`src/rtl/cplx_serial_combine.sv`:
```
// Bit-serial combiner for a complex multiply: forms re = ac - bd and
// im = ad + bc from four unsigned partial products, one bit per cycle,
// LSB first, with a valid/ready handshake on both sides.
module cplx_serial_combine #(
    parameter int W = 16
) (
    input  logic         clk,
    input  logic         rst,
    input  logic         in_valid,
    output logic         in_ready,
    input  logic [W-1:0] ac,
    input  logic [W-1:0] bd,
    input  logic [W-1:0] ad,
    input  logic [W-1:0] bc,
    output logic         out_valid,
    input  logic         out_ready,
    output logic [W:0]   re,
    output logic [W:0]   im,
    output logic         busy
);

    localparam int            CW   = (W > 1) ? $clog2(W) : 1;
    localparam logic [CW-1:0] LAST = CW'(W - 1);

    typedef enum logic [1:0] {
        S_IDLE = 2'd0,
        S_RUN  = 2'd1,
        S_DONE = 2'd2
    } state_t;

    state_t        r_state;
    state_t        w_state_nxt;

    logic [W-1:0]  r_ac;
    logic [W-1:0]  r_bd;
    logic [W-1:0]  r_ad;
    logic [W-1:0]  r_bc;
    logic          r_bo;
    logic          r_cy;
    logic [CW-1:0] r_cnt;
    logic [W:0]    r_re;
    logic [W:0]    r_im;

    logic          w_accept;
    logic          w_last;
    logic          w_d;
    logic          w_bo_nxt;
    logic          w_s;
    logic          w_cy_nxt;

    // Handshake qualifiers and one full-subtractor / full-adder step on bit 0
    // of the operand shift registers.
    always_comb begin
        w_accept = (r_state == S_IDLE) && in_valid;
        w_last   = (r_cnt == LAST);
        w_d      = r_ac[0] ^ r_bd[0] ^ r_bo;
        w_bo_nxt = (~r_ac[0] & r_bo) | (~r_ac[0] & r_bd[0]) | (r_bd[0] & r_bo);
        w_s      = r_ad[0] ^ r_bc[0] ^ r_cy;
        w_cy_nxt = (r_ad[0] & r_bc[0]) | (r_ad[0] & r_cy) | (r_bc[0] & r_cy);
    end

    // State register; reset wins over acceptance and handoff.
    always_ff @(posedge clk) begin
        if (rst) begin
            r_state <= S_IDLE;
        end else begin
            r_state <= w_state_nxt;
        end
    end

    // Next-state logic: accept in IDLE, W serial cycles in RUN, hold in DONE
    // until the consumer takes the result.
    always_comb begin
        w_state_nxt = r_state;
        case (r_state)
            S_IDLE: if (in_valid)  w_state_nxt = S_RUN;
            S_RUN:  if (w_last)    w_state_nxt = S_DONE;
            S_DONE: if (out_ready) w_state_nxt = S_IDLE;
            default:               w_state_nxt = S_IDLE;
        endcase
    end

    // Serial datapath: load operands on accept, then shift one result bit
    // per RUN cycle into the top of re/im so bit 0 lands at position 0
    // after W shifts. The final borrow/carry fills the extra MSB.
    always_ff @(posedge clk) begin
        if (rst) begin
            r_ac  <= '0;
            r_bd  <= '0;
            r_ad  <= '0;
            r_bc  <= '0;
            r_bo  <= 1'b0;
            r_cy  <= 1'b0;
            r_cnt <= '0;
            r_re  <= '0;
            r_im  <= '0;
        end else if (w_accept) begin
            r_ac  <= ac;
            r_bd  <= bd;
            r_ad  <= ad;
            r_bc  <= bc;
            r_bo  <= 1'b0;
            r_cy  <= 1'b0;
            r_cnt <= '0;
        end else if (r_state == S_RUN) begin
            r_ac  <= r_ac >> 1;
            r_bd  <= r_bd >> 1;
            r_ad  <= r_ad >> 1;
            r_bc  <= r_bc >> 1;
            r_bo  <= w_bo_nxt;
            r_cy  <= w_cy_nxt;
            r_cnt <= r_cnt + CW'(1);
            r_re  <= {(w_last ? w_bo_nxt : r_re[W]), w_d, r_re[W-1:1]};
            r_im  <= {(w_last ? w_cy_nxt : r_im[W]), w_s, r_im[W-1:1]};
        end
    end

    // Handshake outputs decode directly from state, so there is never a
    // same-cycle handoff between out_valid and in_ready.
    always_comb begin
        in_ready  = (r_state == S_IDLE);
        out_valid = (r_state == S_DONE);
        busy      = (r_state != S_IDLE);
        re        = r_re;
        im        = r_im;
    end

endmodule

```
`config.mk`:
```
export PLATFORM = asap7
export DESIGN_NAME = cplx_serial_combine
export DESIGN_NICKNAME = d
export VERILOG_FILES = /design/src/rtl/cplx_serial_combine.sv
export SDC_FILE = /design/constraint.sdc
export NUM_CORES = 1
export LEC_CHECK = 0
export ABC_AREA = 1
export BUFFER_PORTS_ARGS = -buffer_cell BUFx2_ASAP7_75t_R
export CAP_MARGIN = 20
export CORE_ASPECT_RATIO = 0.9
export CORE_MARGIN = 3
export CORE_UTILIZATION = 45
export CORNER = WC
export CTS_CLUSTER_SIZE = 25
export DETAILED_ROUTE_END_ITERATION = 8
export PLACE_DENSITY = 0.65
export SYNTH_ARGS = -nofsm -noshare
export SYNTH_HDL_FRONTEND = slang
export SYNTH_SLANG_ARGS = --single-unit
export TNS_END_PERCENT = 5
```
`constraint.sdc`:
```
# times in ps, capacitances in fF
create_clock -name clk -period 340 [get_ports clk]
set_clock_uncertainty 10 [all_clocks]
set_input_delay 17 -clock clk [delete_from_list [all_inputs] [get_ports clk]]
set_output_delay 17 -clock clk [all_outputs]
set_load 2 [all_outputs]
```
`asap7_excerpts/config.mk`:
```
# Excerpt of asap7/config.mk
# The design's config.mk overrides what is set with ?=.
export DONT_USE_CELLS          = *x1p*_ASAP7* *xp*_ASAP7*
export DONT_USE_CELLS          += SDF* ICG*
export MIN_ROUTING_LAYER       ?= M2
export MIN_CLK_ROUTING_LAYER   ?= M4
export MAX_ROUTING_LAYER       ?= M7
```
`asap7_excerpts/tech.lef`:
```
# Excerpt of asap7/lef/asap7_tech_1x_201209.lef
LAYER M1
  TYPE ROUTING ;
  DIRECTION VERTICAL ;
  PITCH 0.036 ;
  WIDTH 0.018 ;
END M1
LAYER M2
  TYPE ROUTING ;
  DIRECTION HORIZONTAL ;
  WIDTH 0.018 ;
  PITCH 0.045 0.036 ;
END M2
LAYER M3
  TYPE ROUTING ;
  DIRECTION VERTICAL ;
  PITCH 0.036 ;
  WIDTH 0.018 ;
END M3
LAYER M4
  TYPE ROUTING ;
  DIRECTION HORIZONTAL ;
  PITCH 0.048 ;
  WIDTH 0.024 ;
END M4
LAYER M5
  TYPE ROUTING ;
  DIRECTION VERTICAL ;
  PITCH 0.048 ;
  WIDTH 0.024 ;
END M5
LAYER M6
  TYPE ROUTING ;
  DIRECTION HORIZONTAL ;
  PITCH 0.064 ;
  WIDTH 0.032 ;
END M6
LAYER M7
  TYPE ROUTING ;
  DIRECTION VERTICAL ;
  PITCH 0.064 ;
  WIDTH 0.032 ;
  TYPE ROUTING ;
  DIRECTION VERTICAL ;
END M7
# Excerpt of asap7/lef/asap7sc7p5t_28_R_1x_220121a.lef
SITE asap7sc7p5t
  CLASS CORE ;
  SIZE 0.054 BY 0.270 ;
END asap7sc7p5t
```
`asap7_excerpts/setRC.tcl`:
```
# Excerpt of asap7/setRC.tcl
# kohm/um and fF/um, for estimates until the routed wires are extracted.
set_layer_rc -layer M2 -resistance 4.62311E-02 -capacitance 1.84542E-01
set_layer_rc -layer M3 -resistance 3.63251E-02 -capacitance 1.53955E-01
set_layer_rc -layer M4 -resistance 2.03083E-02 -capacitance 1.89434E-01
set_layer_rc -layer M5 -resistance 1.93005E-02 -capacitance 1.71593E-01
set_layer_rc -layer M6 -resistance 1.18619E-02 -capacitance 1.76146E-01
set_layer_rc -layer M7 -resistance 1.25311E-02 -capacitance 1.47030E-01
set_wire_rc -signal -resistance 3.23151E-02 -capacitance 1.73323E-01
set_wire_rc -clock -resistance 5.13971E-02 -capacitance 1.44549E-01
```
`asap7_excerpts/cells.lib`:
```
/* An excerpt, not the whole library; the values are those that the flow read. Cells: for some kinds
   of gate, the type with the most total area after synthesis of the first run. Some cells of the
   worst setup path after synthesis of the first run are included. Some of that path's arcs have
   their delay table, with only the index points near the path's slews and loads. Units and nominal
   conditions, the same in each file, are given once. Other cells, attributes and tables are
   omitted. */
/* asap7/lib/NLDM/asap7sc7p5t_AO_RVT_SS_nldm_211120.lib.gz */
library (asap7sc7p5t_AO_RVT_SS_nldm_211120) {
  delay_model : table_lookup;
  capacitive_load_unit (1,ff);
  leakage_power_unit : "1pW";
  time_unit : "1ps";
  voltage_unit : "1V";
  nom_temperature : 100;
  nom_voltage : 0.63;
  operating_conditions (PVT_0P63V_100C) {
    process : 1;
    temperature : 100;
    voltage : 0.63;
  }
  lu_table_template (delay_template_7x7_x1) {
    variable_1 : input_net_transition;
    variable_2 : total_output_net_capacitance;
  }
  cell (AO21x2_ASAP7_75t_R) {
    area : 0.10206;
    pin (Y) {
      direction : output;
      function : "(A1 * A2) + (B)";
      timing () {
        related_pin : "A2";
        timing_sense : positive_unate;
        timing_type : combinational;
        cell_rise (delay_template_7x7_x1) {
          index_1 ("10, 20, 40");
          index_2 ("1.44, 2.88, 5.76");
          values ( \
            "30.8623, 36.6639, 46.7387", \
            "34.1196, 39.844, 49.9204", \
            "40.4318, 46.1308, 56.1774" \
          );
        }
      }
    }
    pin (A1) {
      direction : input;
      capacitance : 0.514953;
    }
    pin (A2) {
      direction : input;
      capacitance : 0.529686;
    }
    pin (B) {
      direction : input;
      capacitance : 0.530288;
    }
  }
  cell (AOI21x1_ASAP7_75t_R) {
    area : 0.11664;
    leakage_power () {
      value : 1808.77;
    }
    pin (Y) {
      direction : output;
      function : "(!A1 * !B) + (!A2 * !B)";
      timing () {
        related_pin : "A1";
        timing_sense : negative_unate;
        timing_type : combinational;
        cell_rise (delay_template_7x7_x1) {
          index_1 ("10, 20");
          index_2 ("0.36, 0.72");
          values ( \
            "13.2334, 15.7095", \
            "15.4834, 18.0804" \
          );
        }
      }
    }
    pin (A1) {
      direction : input;
      capacitance : 1.02945;
    }
    pin (A2) {
      direction : input;
      capacitance : 0.885352;
    }
    pin (B) {
      direction : input;
      capacitance : 1.06635;
    }
  }
}
/* asap7/lib/NLDM/asap7sc7p5t_INVBUF_RVT_SS_nldm_220122.lib.gz */
library (asap7sc7p5t_INVBUF_RVT_SS_nldm_211120) {
  lu_table_template (delay_template_7x7_x1) {
    variable_1 : input_net_transition;
    variable_2 : total_output_net_capacitance;
  }
  cell (BUFx4f_ASAP7_75t_R) {
    area : 0.11664;
    pin (Y) {
      direction : output;
      function : "A";
      timing () {
        related_pin : "A";
        timing_sense : positive_unate;
        timing_type : combinational;
        cell_rise (delay_template_7x7_x1) {
          index_1 ("20, 40, 80");
          index_2 ("5.76, 11.52");
          values ( \
            "34.0013, 43.5841", \
            "40.6857, 50.2583", \
            "50.3963, 60.1132" \
          );
        }
      }
    }
    pin (A) {
      direction : input;
      capacitance : 0.948612;
    }
  }
  cell (BUFx6f_ASAP7_75t_R) {
    area : 0.1458;
    pin (Y) {
      direction : output;
      function : "A";
      timing () {
        related_pin : "A";
        timing_sense : positive_unate;
        timing_type : combinational;
        cell_rise (delay_template_7x7_x1) {
          index_1 ("20, 40");
          index_2 ("2.88, 5.76, 11.52");
          values ( \
            "26.0903, 29.8465, 36.5101", \
            "32.6793, 36.4116, 43.1712" \
          );
        }
      }
    }
    pin (A) {
      direction : input;
      capacitance : 1.11924;
    }
  }
}
/* asap7/lib/NLDM/asap7sc7p5t_SEQ_RVT_SS_nldm_220123.lib */
library (asap7sc7p5t_SEQ_RVT_SS_nldm_220123) {
  lu_table_template (delay_template_7x7) {
    variable_1 : input_net_transition;
    variable_2 : total_output_net_capacitance;
  }
  cell (DFFHQNx1_ASAP7_75t_R) {
    area : 0.2916;
    leakage_power () {
      value : 3148.24;
    }
    pin (QN) {
      direction : output;
      function : "IQN";
      timing () {
        related_pin : "CLK";
        timing_sense : non_unate;
        timing_type : rising_edge;
        cell_rise (delay_template_7x7) {
          index_1 ("5, 10");
          index_2 ("2.88, 5.76, 11.52");
          values ( \
            "89.0468, 110.158, 148.157", \
            "90.8545, 111.962, 149.964" \
          );
        }
      }
    }
    pin (CLK) {
      direction : input;
      capacitance : 0.446638;
    }
    pin (D) {
      direction : input;
      capacitance : 0.524726;
    }
    ff (IQN,IQNN) {
      clocked_on : "CLK";
      next_state : "!D";
    }
  }
}
/* asap7/lib/NLDM/asap7sc7p5t_SIMPLE_RVT_SS_nldm_211120.lib.gz */
library (asap7sc7p5t_SIMPLE_RVT_SS_nldm_211120) {
  lu_table_template (delay_template_7x7_x1) {
    variable_1 : input_net_transition;
    variable_2 : total_output_net_capacitance;
  }
  cell (NAND2x1_ASAP7_75t_R) {
    area : 0.08748;
    leakage_power () {
      value : 1019.9;
    }
    pin (Y) {
      direction : output;
      function : "(!A) + (!B)";
      timing () {
        related_pin : "B";
        timing_sense : negative_unate;
        timing_type : combinational;
        cell_fall (delay_template_7x7_x1) {
          index_1 ("20, 40");
          index_2 ("0.72, 1.44");
          values ( \
            "13.6523, 17.3212", \
            "17.6222, 22.6604" \
          );
        }
      }
    }
    pin (A) {
      direction : input;
      capacitance : 0.924899;
    }
    pin (B) {
      direction : input;
      capacitance : 0.924444;
    }
  }
  cell (NOR3x1_ASAP7_75t_R) {
    area : 0.16038;
    leakage_power () {
      value : 1710.42;
    }
    pin (Y) {
      direction : output;
      function : "(!A * !B * !C)";
    }
    pin (A) {
      direction : input;
      capacitance : 1.23665;
    }
    pin (B) {
      direction : input;
      capacitance : 1.19875;
    }
    pin (C) {
      direction : input;
      capacitance : 1.15363;
    }
  }
}
```
Use of the excerpt's cells after synthesis of the first run.
Instances and area: DFFHQNx1 (count 106, area 30.910 µm²); AOI21x1 (count 162, area 18.896 µm²); NOR3x1 (count 63, area 10.104 µm²); NAND2x1 (count 74, area 6.474 µm²); BUFx6f (count 7, area 1.021 µm²); BUFx4f (count 2, area 0.233 µm²); AO21x2 (count 1, area 0.102 µm²); types not in the excerpt (15) (count 203, area 14.420 µm²); all cells (count 618, area 82.158 µm²).

Cell delays on the worst setup path before layout of the first run. Ideal clock, no wire load.

Path type: reg2reg. Clock arrival at the launching flip-flop: 0.0 ps.

Arc by arc: DFFHQNx1 (timing arc CLK->QN, transitions rise->rise, slew at the input 0.0 ps, fanout 3, load 3.44 fF, cell delay 91.3 ps, output arrival 91.3 ps); BUFx4f (timing arc A->Y, transitions rise->rise, slew at the input 66.3 ps, fanout 10, load 6.98 fF, cell delay 49.1 ps, output arrival 140.4 ps); AO21x2 (timing arc A2->Y, transitions rise->rise, slew at the input 32.0 ps, fanout 2, load 1.63 fF, cell delay 38.6 ps, output arrival 179.1 ps); BUFx6f (timing arc A->Y, transitions rise->rise, slew at the input 20.7 ps, fanout 10, load 10.22 fF, cell delay 35.3 ps, output arrival 214.3 ps); BUFx6f (timing arc A->Y, transitions rise->rise, slew at the input 30.3 ps, fanout 10, load 9.24 fF, cell delay 37.3 ps, output arrival 251.6 ps); NAND2x1 (timing arc B->Y, transitions rise->fall, slew at the input 28.3 ps, fanout 1, load 1.03 fF, cell delay 17.1 ps, output arrival 268.7 ps); AOI21x1 (timing arc A1->Y, transitions fall->rise, slew at the input 19.0 ps, fanout 1, load 0.52 fF, cell delay 16.4 ps, output arrival 285.2 ps).

Arrival time: 285.2 ps. Data required time: 300.1 ps. Path slack: 15.0 ps.

==> out/summary.txt, run 1 <==
pre-CTS setup slack -> -8.08 ps
f_max -> 2760 MHz
min Tclk post-route -> 363 ps
Mapped Nets -> 688
Synth Cell Area -> 82.2 um2
worst min path class -> primary input to register
row count -> 46
Mapped Cells -> 618
vias per inst -> 6.00
final setup vio count -> 72
area of the core -> 176 um2
antenna cells -> 0
Synth warnings -> 1
RSZ-0062 raised after global routing -> yes
CTS tree -> built
status -> finished, violations left
CP max FO -> 4
crit end category -> output pin
Post-DRT Antenna Nets -> 0
WL final -> 1870 um
max-cap violations -> 0
Total GRT Usage -> 5.81%
Slowest-stage cell, CP -> DFFHQNx3
CTS sink cnt -> 106
via count -> 6138
Worst-Margin Slew -> 138 ps
Inserted Clock Buffers -> 9
flops & latches, synth -> 106
commonest non-fill, non-tap cell in the layout -> BUFx2
relative slew slack -> 56.8%
layout net count -> 996
htree depth -> 3
ys flop type -> DFFHQNx1
pin count of the biggest net entering global routing -> 37
leading post-synthesis cells by cell area -> DFFHQNx1 38%, AOI21x1 23%, NOR3x1 12%, NAND2x1 7.9%, INVx1 5.6%
crit path DAT -> 336 ps
commonest cells after routing, fill and taps aside -> 307 x BUFx2, 162 x AOI21x1, 105 x INVx1, 105 x DFFHQNx1, 72 x NAND2x1
crit path cell chain -> BUFx6f, NAND2x2, BUFx6f
Slew Limit Fails -> 0
failing checks -> setup timing
die area -> 381 um2
pwr dens -> 6160 nW/um2
Clk Latency, worst-skew pair -> 101 ps
VDD IR-drop max -> 0.00306 V
post-route setup slack -> -22.9 ps
crit path kind -> register to output pin
Synth top area share -> 37.6%
part of the Yosys area used for sequential elements -> 37.6%
IO buf count -> 104
Leak -> 1310 nW
fraction of registers with async set/reset -> 0%
fraction of layout cells with a size suffix above 1 -> 40.2%
area grow syn2layout -> 34.1%
hold path depth -> 6
Detailed Routing Iterations Pass 1 -> 2
Die Wd -> 20.2 um
leading area contributor after synthesis -> DFFHQNx1
Crit path top cell by count -> BUFx6f
CP Data Required Time -> 313 ps
HPWL Detailed -> 1270 um
first-pass GRT wire length -> 2930 um
fin util -> 62.5%
DR DRC count -> 0
first-iteration detailed-routing DRC count -> 103
grt total ovfl -> 0
max incr delay on CP -> 134 ps
Final Wtd Congestion -> 0.518
syn_area_per_cell -> 0.133 um2
Initial Util -> 46.6%
CTS clk-pin slew, worst paths -> 48 ps
number of global-route vias before repair -> 5990
io pins -> 105
clk buf depth -> 2
clk root buf -> BUFx4
crit path launch type -> register
Die Y -> 18.8 um
R2R cell count -> 5
Netlist cell types -> 22
WL/cell -> 1.83 um
Final Hold Vio Count -> 0
fin crit share -> 107%
state kept, by name (all words and copies together) (netlist names):
signal,flops
r_ad,16
r_bd,16
im,17
r_bo,1
re,17
r_bc,16
r_ac,16
r_cnt,4
r_cy,1
r_state,2
report_power, final:
| part | switching [mW] | internal, mW |
|---|---|---|
| Combinational | 0.0787 | 0.0765 |
| Sequential | 0.0153 | 0.312 |
| Clock | 0.104 | 0.0910 |
| Total | 0.198 | 0.479 |
cell families (layout without fill, tap and decap cells):
| logic type | Yosys count | count (layout) | synth area share [%] |
|---|---|---|---|
| AO/OA/AOI/OAI | 203 | 203 | 27.7 |
| flip-flops | 106 | 106 | 37.6 |
| buffers and inverters | 153 | 466 | 11.9 |
| AND/OR/NAND/NOR | 154 | 154 | 22.2 |
| adder cells (fa/ha/maj) | 2 | 2 | 0.497 |
critical path: cells and delay by family (launching register included):
family / cells / cell delay [ps]
flops: 1 / 134
simple gates: 1 / 26
buf+inv: 2 / 75
final timing paths:
kind / slack (ps) / endpoint / from
max: -23 / busy / r_state[0]$_SDFFE_PP0P_
min: 7 / r_state[1]$_SDFFE_PP0P_ / out_ready
max reg2reg: -15 / r_bd[1]$_SDFFE_PP0P_ / r_state[0]$_SDFFE_PP0P_
min reg2reg: 66 / im[5]$_SDFFE_PP0P_ / im[6]$_SDFFE_PP0P_
layout make-up:
| type | instances | area, um2 |
|---|---|---|
| Sequential cell | 106 | 30.9 |
| Fill cell | 883 | 66.2 |
| Clock inverter | 5 | 0.481 |
| Multi-Input combinational cell | 359 | 41.8 |
| Timing Repair Buffer | 343 | 27.7 |
| Clock buffer | 11 | 1.79 |
| Inverter | 107 | 4.74 |
| Tap cell | 92 | 2.68 |
layer usage:
metal	up-vias	wire length (um)	part of all wire, %	track usage (%)
M6	0	0	0	0
M3	238	946	51	11.8
M5	0	80	4.3	1.83
M1	2584	-	-	-
M2	3250	662	35	11.5
M7	-	0	0	0
M4	66	178	9.5	3.03
cell usage after synthesis (2+ instances only):
cell,number
BUFx2,31
NOR2x1,10
DFFHQNx1,106
OAI21x1,6
BUFx4f,2
INVx1,106
NAND2x1,74
FAx1,2
AO21x1,31
NOR2x2,2
BUFx12f,6
BUFx6f,7
OA21x2,2
AOI21x1,162
AND2x2,2
NOR3x1,63
metrics by stage:
stage | total power [mW] | TNS, ps | cells | hold WS (ps) | instance area [um2]
floorplan | 0.431 | 0 | 618 | 20.2 | 82.2
global placement | 0.456 | -21.1 | 795 | 47.2 | 90.7
detailed placement | 0.458 | -125 | 795 | 48.2 | 90.7
CTS | 0.676 | -914 | 985 | -15.7 | 107
global route | 0.701 | -1552 | 1023 | 1.35 | 110
finish | 0.679 | -673 | 1023 | 6.70 | 110
timing repair:
action / 4_1_cts / 5_1_grt
hold buffers: 165 / 36
endpoints found under the hold margin: 105 / 36
pin swaps: 2 / 8
cloned: 1 / 0
gates resized for setup: 34 / 8
endpoints found under the setup margin: 70 / 101
setup buffers: 8 / 2
Power figures use the tool's default switching activity.
==> run 2, diff against run 1 <==
--- a/config.mk
+++ b/config.mk
@@ -15,6 +15,7 @@
 export CTS_CLUSTER_SIZE = 25
 export DETAILED_ROUTE_END_ITERATION = 8
 export PLACE_DENSITY = 0.65
+export SKIP_CTS_REPAIR_TIMING = 1
 export SYNTH_ARGS = -nofsm -noshare
 export SYNTH_HDL_FRONTEND = slang
 export SYNTH_SLANG_ARGS = --single-unit
==> constraint.sdc (replaced) <==
# times in ps, capacitances in fF
create_clock -name clk -period 340 [get_ports clk]
set_clock_uncertainty 10 [all_clocks]
set_input_delay 17 -clock clk [delete_from_list [all_inputs] [get_ports clk]]
set_output_delay 17 -clock clk [all_outputs]
set_load 10 [all_outputs]
==> run 2 against run 1 <==
  * The run ends with hold timing, setup timing unresolved
  * Combinational power up 11%
  * Via count decreased by 3.3%
  * Die area is the same
  * Maximum frequency shrank 3.0%
  * Final cell count fell by 3.8%
  * Global-route usage is 0.45 points lower
  * Setup slack lost 11 ps
  * Non-clock buffer count is 39 lower
==> out/summary.txt, run 2 (synthesis results as in run 1) <==
worst reg2reg startpoint -> r_state[0]$_SDFFE_PP0P_
Slew Limit Fails -> 0
post-route setup slack -> -34.3 ps
clock power share -> 28.1%
htree depth -> 3
final setup vio count -> 66
Leak -> 1270 nW
Final Wtd Congestion -> 0.518
min Tclk post-route -> 374 ps
R2R cell count -> 6
pwr dens -> 6490 nW/um2
fraction of layout cells with a size suffix above 1 -> 37.4%
area grow syn2layout -> 30.5%
io pins -> 105
FF-to-FF End -> r_bd[1]$_SDFFE_PP0P_
area of the core -> 176 um2
CP Data Required Time -> 313 ps
crit path kind -> register to output pin
IO buf count -> 104
first-pass GRT wire length -> 2670 um
max-cap violations -> 0
Clk Latency, worst-skew pair -> 101 ps
final hold slack -> -12.7 ps
Switching Share -> 31.5%
Total GRT Usage -> 5.36%
CTS tree -> built
Die Wd -> 20.2 um
first-iteration detailed-routing DRC count -> 122
sequential share of power -> 47.1%
grt total ovfl -> 0
number of global-route vias before repair -> 5066
WL final -> 1810 um
worst min path class -> primary input to register
layout net count -> 957
WL/cell -> 1.83 um
reg2reg setup slack -> -31 ps
clk buf depth -> 2
register area -> 30.9 um2
crit path launch type -> register
vias per inst -> 6.03
max incr delay on CP -> 134 ps
row count -> 46
Gate power share -> 24.8%
status -> finished, violations left
crit path cell chain -> BUFx6f, NAND2x2, BUFx6f
crit path DAT -> 347 ps
f_max -> 2670 MHz
Final Hold Vio Count -> 36
crit path launch -> r_state[0]$_SDFFE_PP0P_
CTS clk-pin slew, worst paths -> 50 ps
commonest cells after routing, fill and taps aside -> 270 x BUFx2, 162 x AOI21x1, 105 x INVx1, 105 x DFFHQNx1, 73 x NAND2x1
internal cell power -> 0.475 mW
crit end category -> output pin
via count -> 5937
Inserted Clock Buffers -> 9
Worst-Margin Slew -> 144 ps
Setup crit end -> busy
antenna cells -> 0
net switching power -> 0.219 mW
VDD IR-drop max -> 0.00300 V
Die Y -> 18.8 um
footprint of the multi-input gates -> 41.7 um2
clk root buf -> BUFx4
Slowest-stage cell, CP -> DFFHQNx3
DR DRC count -> 0
HPWL Detailed -> 1270 um
fin util -> 60.8%
Fill cells -> 901
CTS sink cnt -> 106
Initial Util -> 46.6%
commonest non-fill, non-tap cell in the layout -> BUFx2
pre-CTS setup slack -> -8.08 ps
pin count of the biggest net entering global routing -> 39
RSZ-0062 raised after global routing -> yes
fin crit share -> 110%
die area -> 381 um2
failing checks -> hold timing, setup timing
Post-DRT Antenna Nets -> 0
Crit path top cell by count -> BUFx6f
CP max FO -> 4
Detailed Routing Iterations Pass 1 -> 4
relative slew slack -> 55.1%
run 2: cell count changes in the layout (fill, tap and decap cells not counted):
cell and change:
BUFx2 -37, NAND2x2 -1, BUFx3 -2, NAND2x1 +1
run 2: worst max-delay path, delay by kind of cell (launching register included):
family / cells / cell delay, ps
flip-flops: 1 / 134
buffers and inverters: 2 / 83
AND/OR/NAND/NOR: 1 / 28
run 2: how the worst min path moves through the flow:
stage,end,slack [ps],depth (start not counted),startpoint
after CTS,r_bd[5]$_SDFFE_PP0P_,-70,3,bd[5]
after global routing,r_ad[9]$_SDFFE_PP0P_,-19,5,ad[9]
after detailed placement,r_bd[8]$_SDFFE_PP0P_,48,3,bd[8]
after global placement,r_bd[7]$_SDFFE_PP0P_,47,3,bd[7]
after floorplan,r_ac[0]$_SDFFE_PP0P_,20,2,ac[0]
final,r_ad[9]$_SDFFE_PP0P_,-13,5,ad[9]
run 2: through the flow:
step | instance area, um2 | hold slack (ps) | std cells | total power, mW | setup TNS (ps)
final | 107 | -12.7 | 984 | 0.696 | -996
after global routing | 107 | -18.7 | 984 | 0.717 | -1717
after CTS | 92.9 | -70.4 | 811 | 0.667 | -710
after detailed placement | 90.7 | 48.2 | 795 | 0.481 | -125
after global placement | 90.7 | 47.2 | 795 | 0.479 | -21.1
after floorplan | 82.2 | 20.2 | 618 | 0.454 | 0
run 2: area by class of cell:
class                   count  area share [%]
flip-flops and latches    106            28.8
inverters                 107            4.42
repair buffers            304            23.2
well taps                  92            2.50
clock buffers              11            1.67
clock inverters             5           0.449
multi-input cells         359            38.9
run 2: power by group through the flow:
stage	clock network, mW	logic [mW]	registers (mW)
floorplan	0	0.116	0.338
global placement	0	0.139	0.340
detailed placement	0	0.141	0.340
CTS	0.198	0.141	0.328
global route	0.207	0.181	0.329
finish	0.196	0.173	0.328
run 2: per-layer routing:
metal / up-vias / track usage [%] / wire length, um
M6: 0 / 0 / 0
M5: 0 / 2.72 / 100
M7: - / 0 / 0
M4: 70 / 3.25 / 169
M1: 2506 / - / -
M3: 215 / 9.44 / 882
M2: 3146 / 11.0 / 654
==> run 3, diff against run 2 <==
--- a/config.mk
+++ b/config.mk
@@ -10,11 +10,11 @@
 export CAP_MARGIN = 20
 export CORE_ASPECT_RATIO = 0.9
 export CORE_MARGIN = 3
-export CORE_UTILIZATION = 45
+export CORE_UTILIZATION = 55
 export CORNER = WC
 export CTS_CLUSTER_SIZE = 25
 export DETAILED_ROUTE_END_ITERATION = 8
-export PLACE_DENSITY = 0.65
+export PLACE_DENSITY = 0.77
 export SKIP_CTS_REPAIR_TIMING = 1
 export SYNTH_ARGS = -nofsm -noshare
 export SYNTH_HDL_FRONTEND = slang
==> run 3 against run 2 <==
  * The flow still finishes with violations (hold timing, setup timing)
  * Die area decreased by 13%
  * Clock power increased by 11%
  * Setup slack got worse by 0.29 ps
  * Non-clock buffer count increased by 4
  * Sequential share of layout area decreased by 0.23 points
  * Critical path depth increased by 3
  * First-iteration DRC count decreased by 41%
  * Critical endpoint is now r_ad[4]$_SDFFE_PP0P_
  * Largest power group unchanged
==> out/summary.txt, run 3 (synthesis results as in run 1) <==
status -> finished, violations left
failing checks -> hold timing, setup timing
CP max FO -> 11
Final TNS setup -> -1585 ps
WL final -> 1820 um
via count -> 6011
Post-DRT Antenna Nets -> 0
pre-CTS setup slack -> -9.74 ps
crit path launch type -> register
Slew Limit Fails -> 0
CP Data Required Time -> 405 ps
clk root buf -> BUFx4
Switching Share -> 29.7%
min Tclk post-route -> 375 ps
fin crit share -> 110%
footprint of the multi-input gates -> 42.0 um2
VDD IR-drop max -> 0.00433 V
die area -> 332 um2
first-iteration detailed-routing DRC count -> 72
Slowest-stage cell, CP -> DFFHQNx3
IO buf count -> 104
crit path kind -> register to register
Worst-Margin Slew -> 113 ps
commonest non-fill, non-tap cell in the layout -> BUFx2
WL/cell -> 1.86 um
row count -> 42
Die Y -> 17.6 um
area grow syn2layout -> 31.6%
worst reg2reg startpoint -> r_state[0]$_SDFFE_PP0P_
io pins -> 105
post-route setup slack -> -34.6 ps
crit path cell chain -> BUFx6f, BUFx3, BUFx6f, NOR3x1, AOI21x1, AOI21x1
clock power share -> 30.2%
Die Wd -> 18.9 um
reg2reg setup slack -> -35 ps
register area -> 30.9 um2
Gate power share -> 24.3%
grt total ovfl -> 0
fin util -> 74.2%
htree depth -> 3
clk buf depth -> 2
layout net count -> 961
f_max -> 2670 MHz
final setup vio count -> 100
worst min path class -> primary input to register
FF-to-FF End -> r_ad[4]$_SDFFE_PP0P_
CTS sink cnt -> 106
crit end category -> register
crit path DAT -> 440 ps
RSZ-0062 raised after global routing -> yes
sequential share of power -> 45.5%
Initial Util -> 56.4%
relative slew slack -> 64.7%
CTS clk-pin slew, worst paths -> 46 ps
net switching power -> 0.214 mW
DR DRC count -> 0
fraction of layout cells with a size suffix above 1 -> 38.2%
area of the core -> 146 um2
max incr delay on CP -> 136 ps
commonest cells after routing, fill and taps aside -> 272 x BUFx2, 162 x AOI21x1, 105 x INVx1, 105 x DFFHQNx1, 70 x NAND2x1
number of global-route vias before repair -> 5078
CTS tree -> built
Total GRT Usage -> 5.86%
internal cell power -> 0.504 mW
Setup crit end -> r_ad[4]$_SDFFE_PP0P_
Clk Latency, worst-skew pair -> 99 ps
Final Wtd Congestion -> 0.545
Inserted Clock Buffers -> 9
Leak -> 1290 nW
antenna cells -> 0
vias per inst -> 6.13
HPWL Detailed -> 1240 um
pwr dens -> 6650 nW/um2
first-pass GRT wire length -> 2550 um
pin count of the biggest net entering global routing -> 48
final hold slack -> -10.2 ps
Final Hold Vio Count -> 37
Fill cells -> 684
Detailed Routing Iterations Pass 1 -> 2
R2R cell count -> 6
Power Total -> 0.720 mW
crit path launch -> r_state[0]$_SDFFE_PP0P_
max-cap violations -> 0
-- run 3: changes by cell type in the layout (fill, tap and decap cells not counted), sizes merged --
cell,delta
INV,-2
BUF,+6
-- run 3: worst min-delay path by stage --
stage | start | endpoint | slack [ps] | cells past startpoint
CTS | ac[4] | r_ac[4]$_SDFFE_PP0P_ | -68 | 3
detailed placement | bd[6] | r_bd[6]$_SDFFE_PP0P_ | 48 | 3
global placement | ac[5] | r_ac[5]$_SDFFE_PP0P_ | 47 | 3
finish | ac[10] | r_ac[10]$_SDFFE_PP0P_ | -10 | 5
floorplan | ac[0] | r_ac[0]$_SDFFE_PP0P_ | 20 | 2
global route | bd[11] | r_bd[11]$_SDFFE_PP0P_ | -15 | 5
-- run 3: worst max-delay path: cells and delay by family (launching register included) --
family                 cells  cell delay [ps]
AND/OR/NAND/NOR            1               30
flip-flops                 1              136
buffers and inverters      3              128
AO/OA/AOI/OAI              2               40
-- run 3: layout make-up --
| type | instances | area share, % |
|---|---|---|
| Multi-Input combinational cell | 359 | 38.8 |
| Sequential cell | 106 | 28.6 |
| Timing Repair Buffer | 308 | 23.5 |
| Inverter | 107 | 4.38 |
| Tap cell | 84 | 2.27 |
| Clock buffer | 13 | 2.25 |
| Clock inverter | 3 | 0.202 |
-- run 3: layer usage --
metal	vias up	part of all wire, %	wire [um]	track usage (%)
M7	-	0	0	0
M6	0	0	0	0
M5	0	8.3	150	3.08
M4	79	9.1	166	3.16
M3	250	48	873	10.8
M2	3168	35	628	11.7
M1	2514	-	-	-
-- run 3: power groups by stage --
stage	combinational, mW	clock, mW	sequential, mW
3_5_place_dp	0.141	0	0.340
5_1_grt	0.183	0.227	0.329
4_1_cts	0.141	0.219	0.328
2_1_floorplan	0.116	0	0.338
3_3_place_gp	0.139	0	0.339
6_report	0.175	0.217	0.328
-- run 3: metrics by stage --
| stage | instances | instance area, um2 | hold WS, ps |
|---|---|---|---|
| CTS | 805 | 93.4 | -67.7 |
| finish | 980 | 108 | -10.2 |
| global route | 980 | 108 | -15.1 |
| floorplan | 618 | 82.2 | 20.2 |
| detailed placement | 789 | 90.7 | 48.0 |
| global placement | 789 | 90.7 | 47.2 |
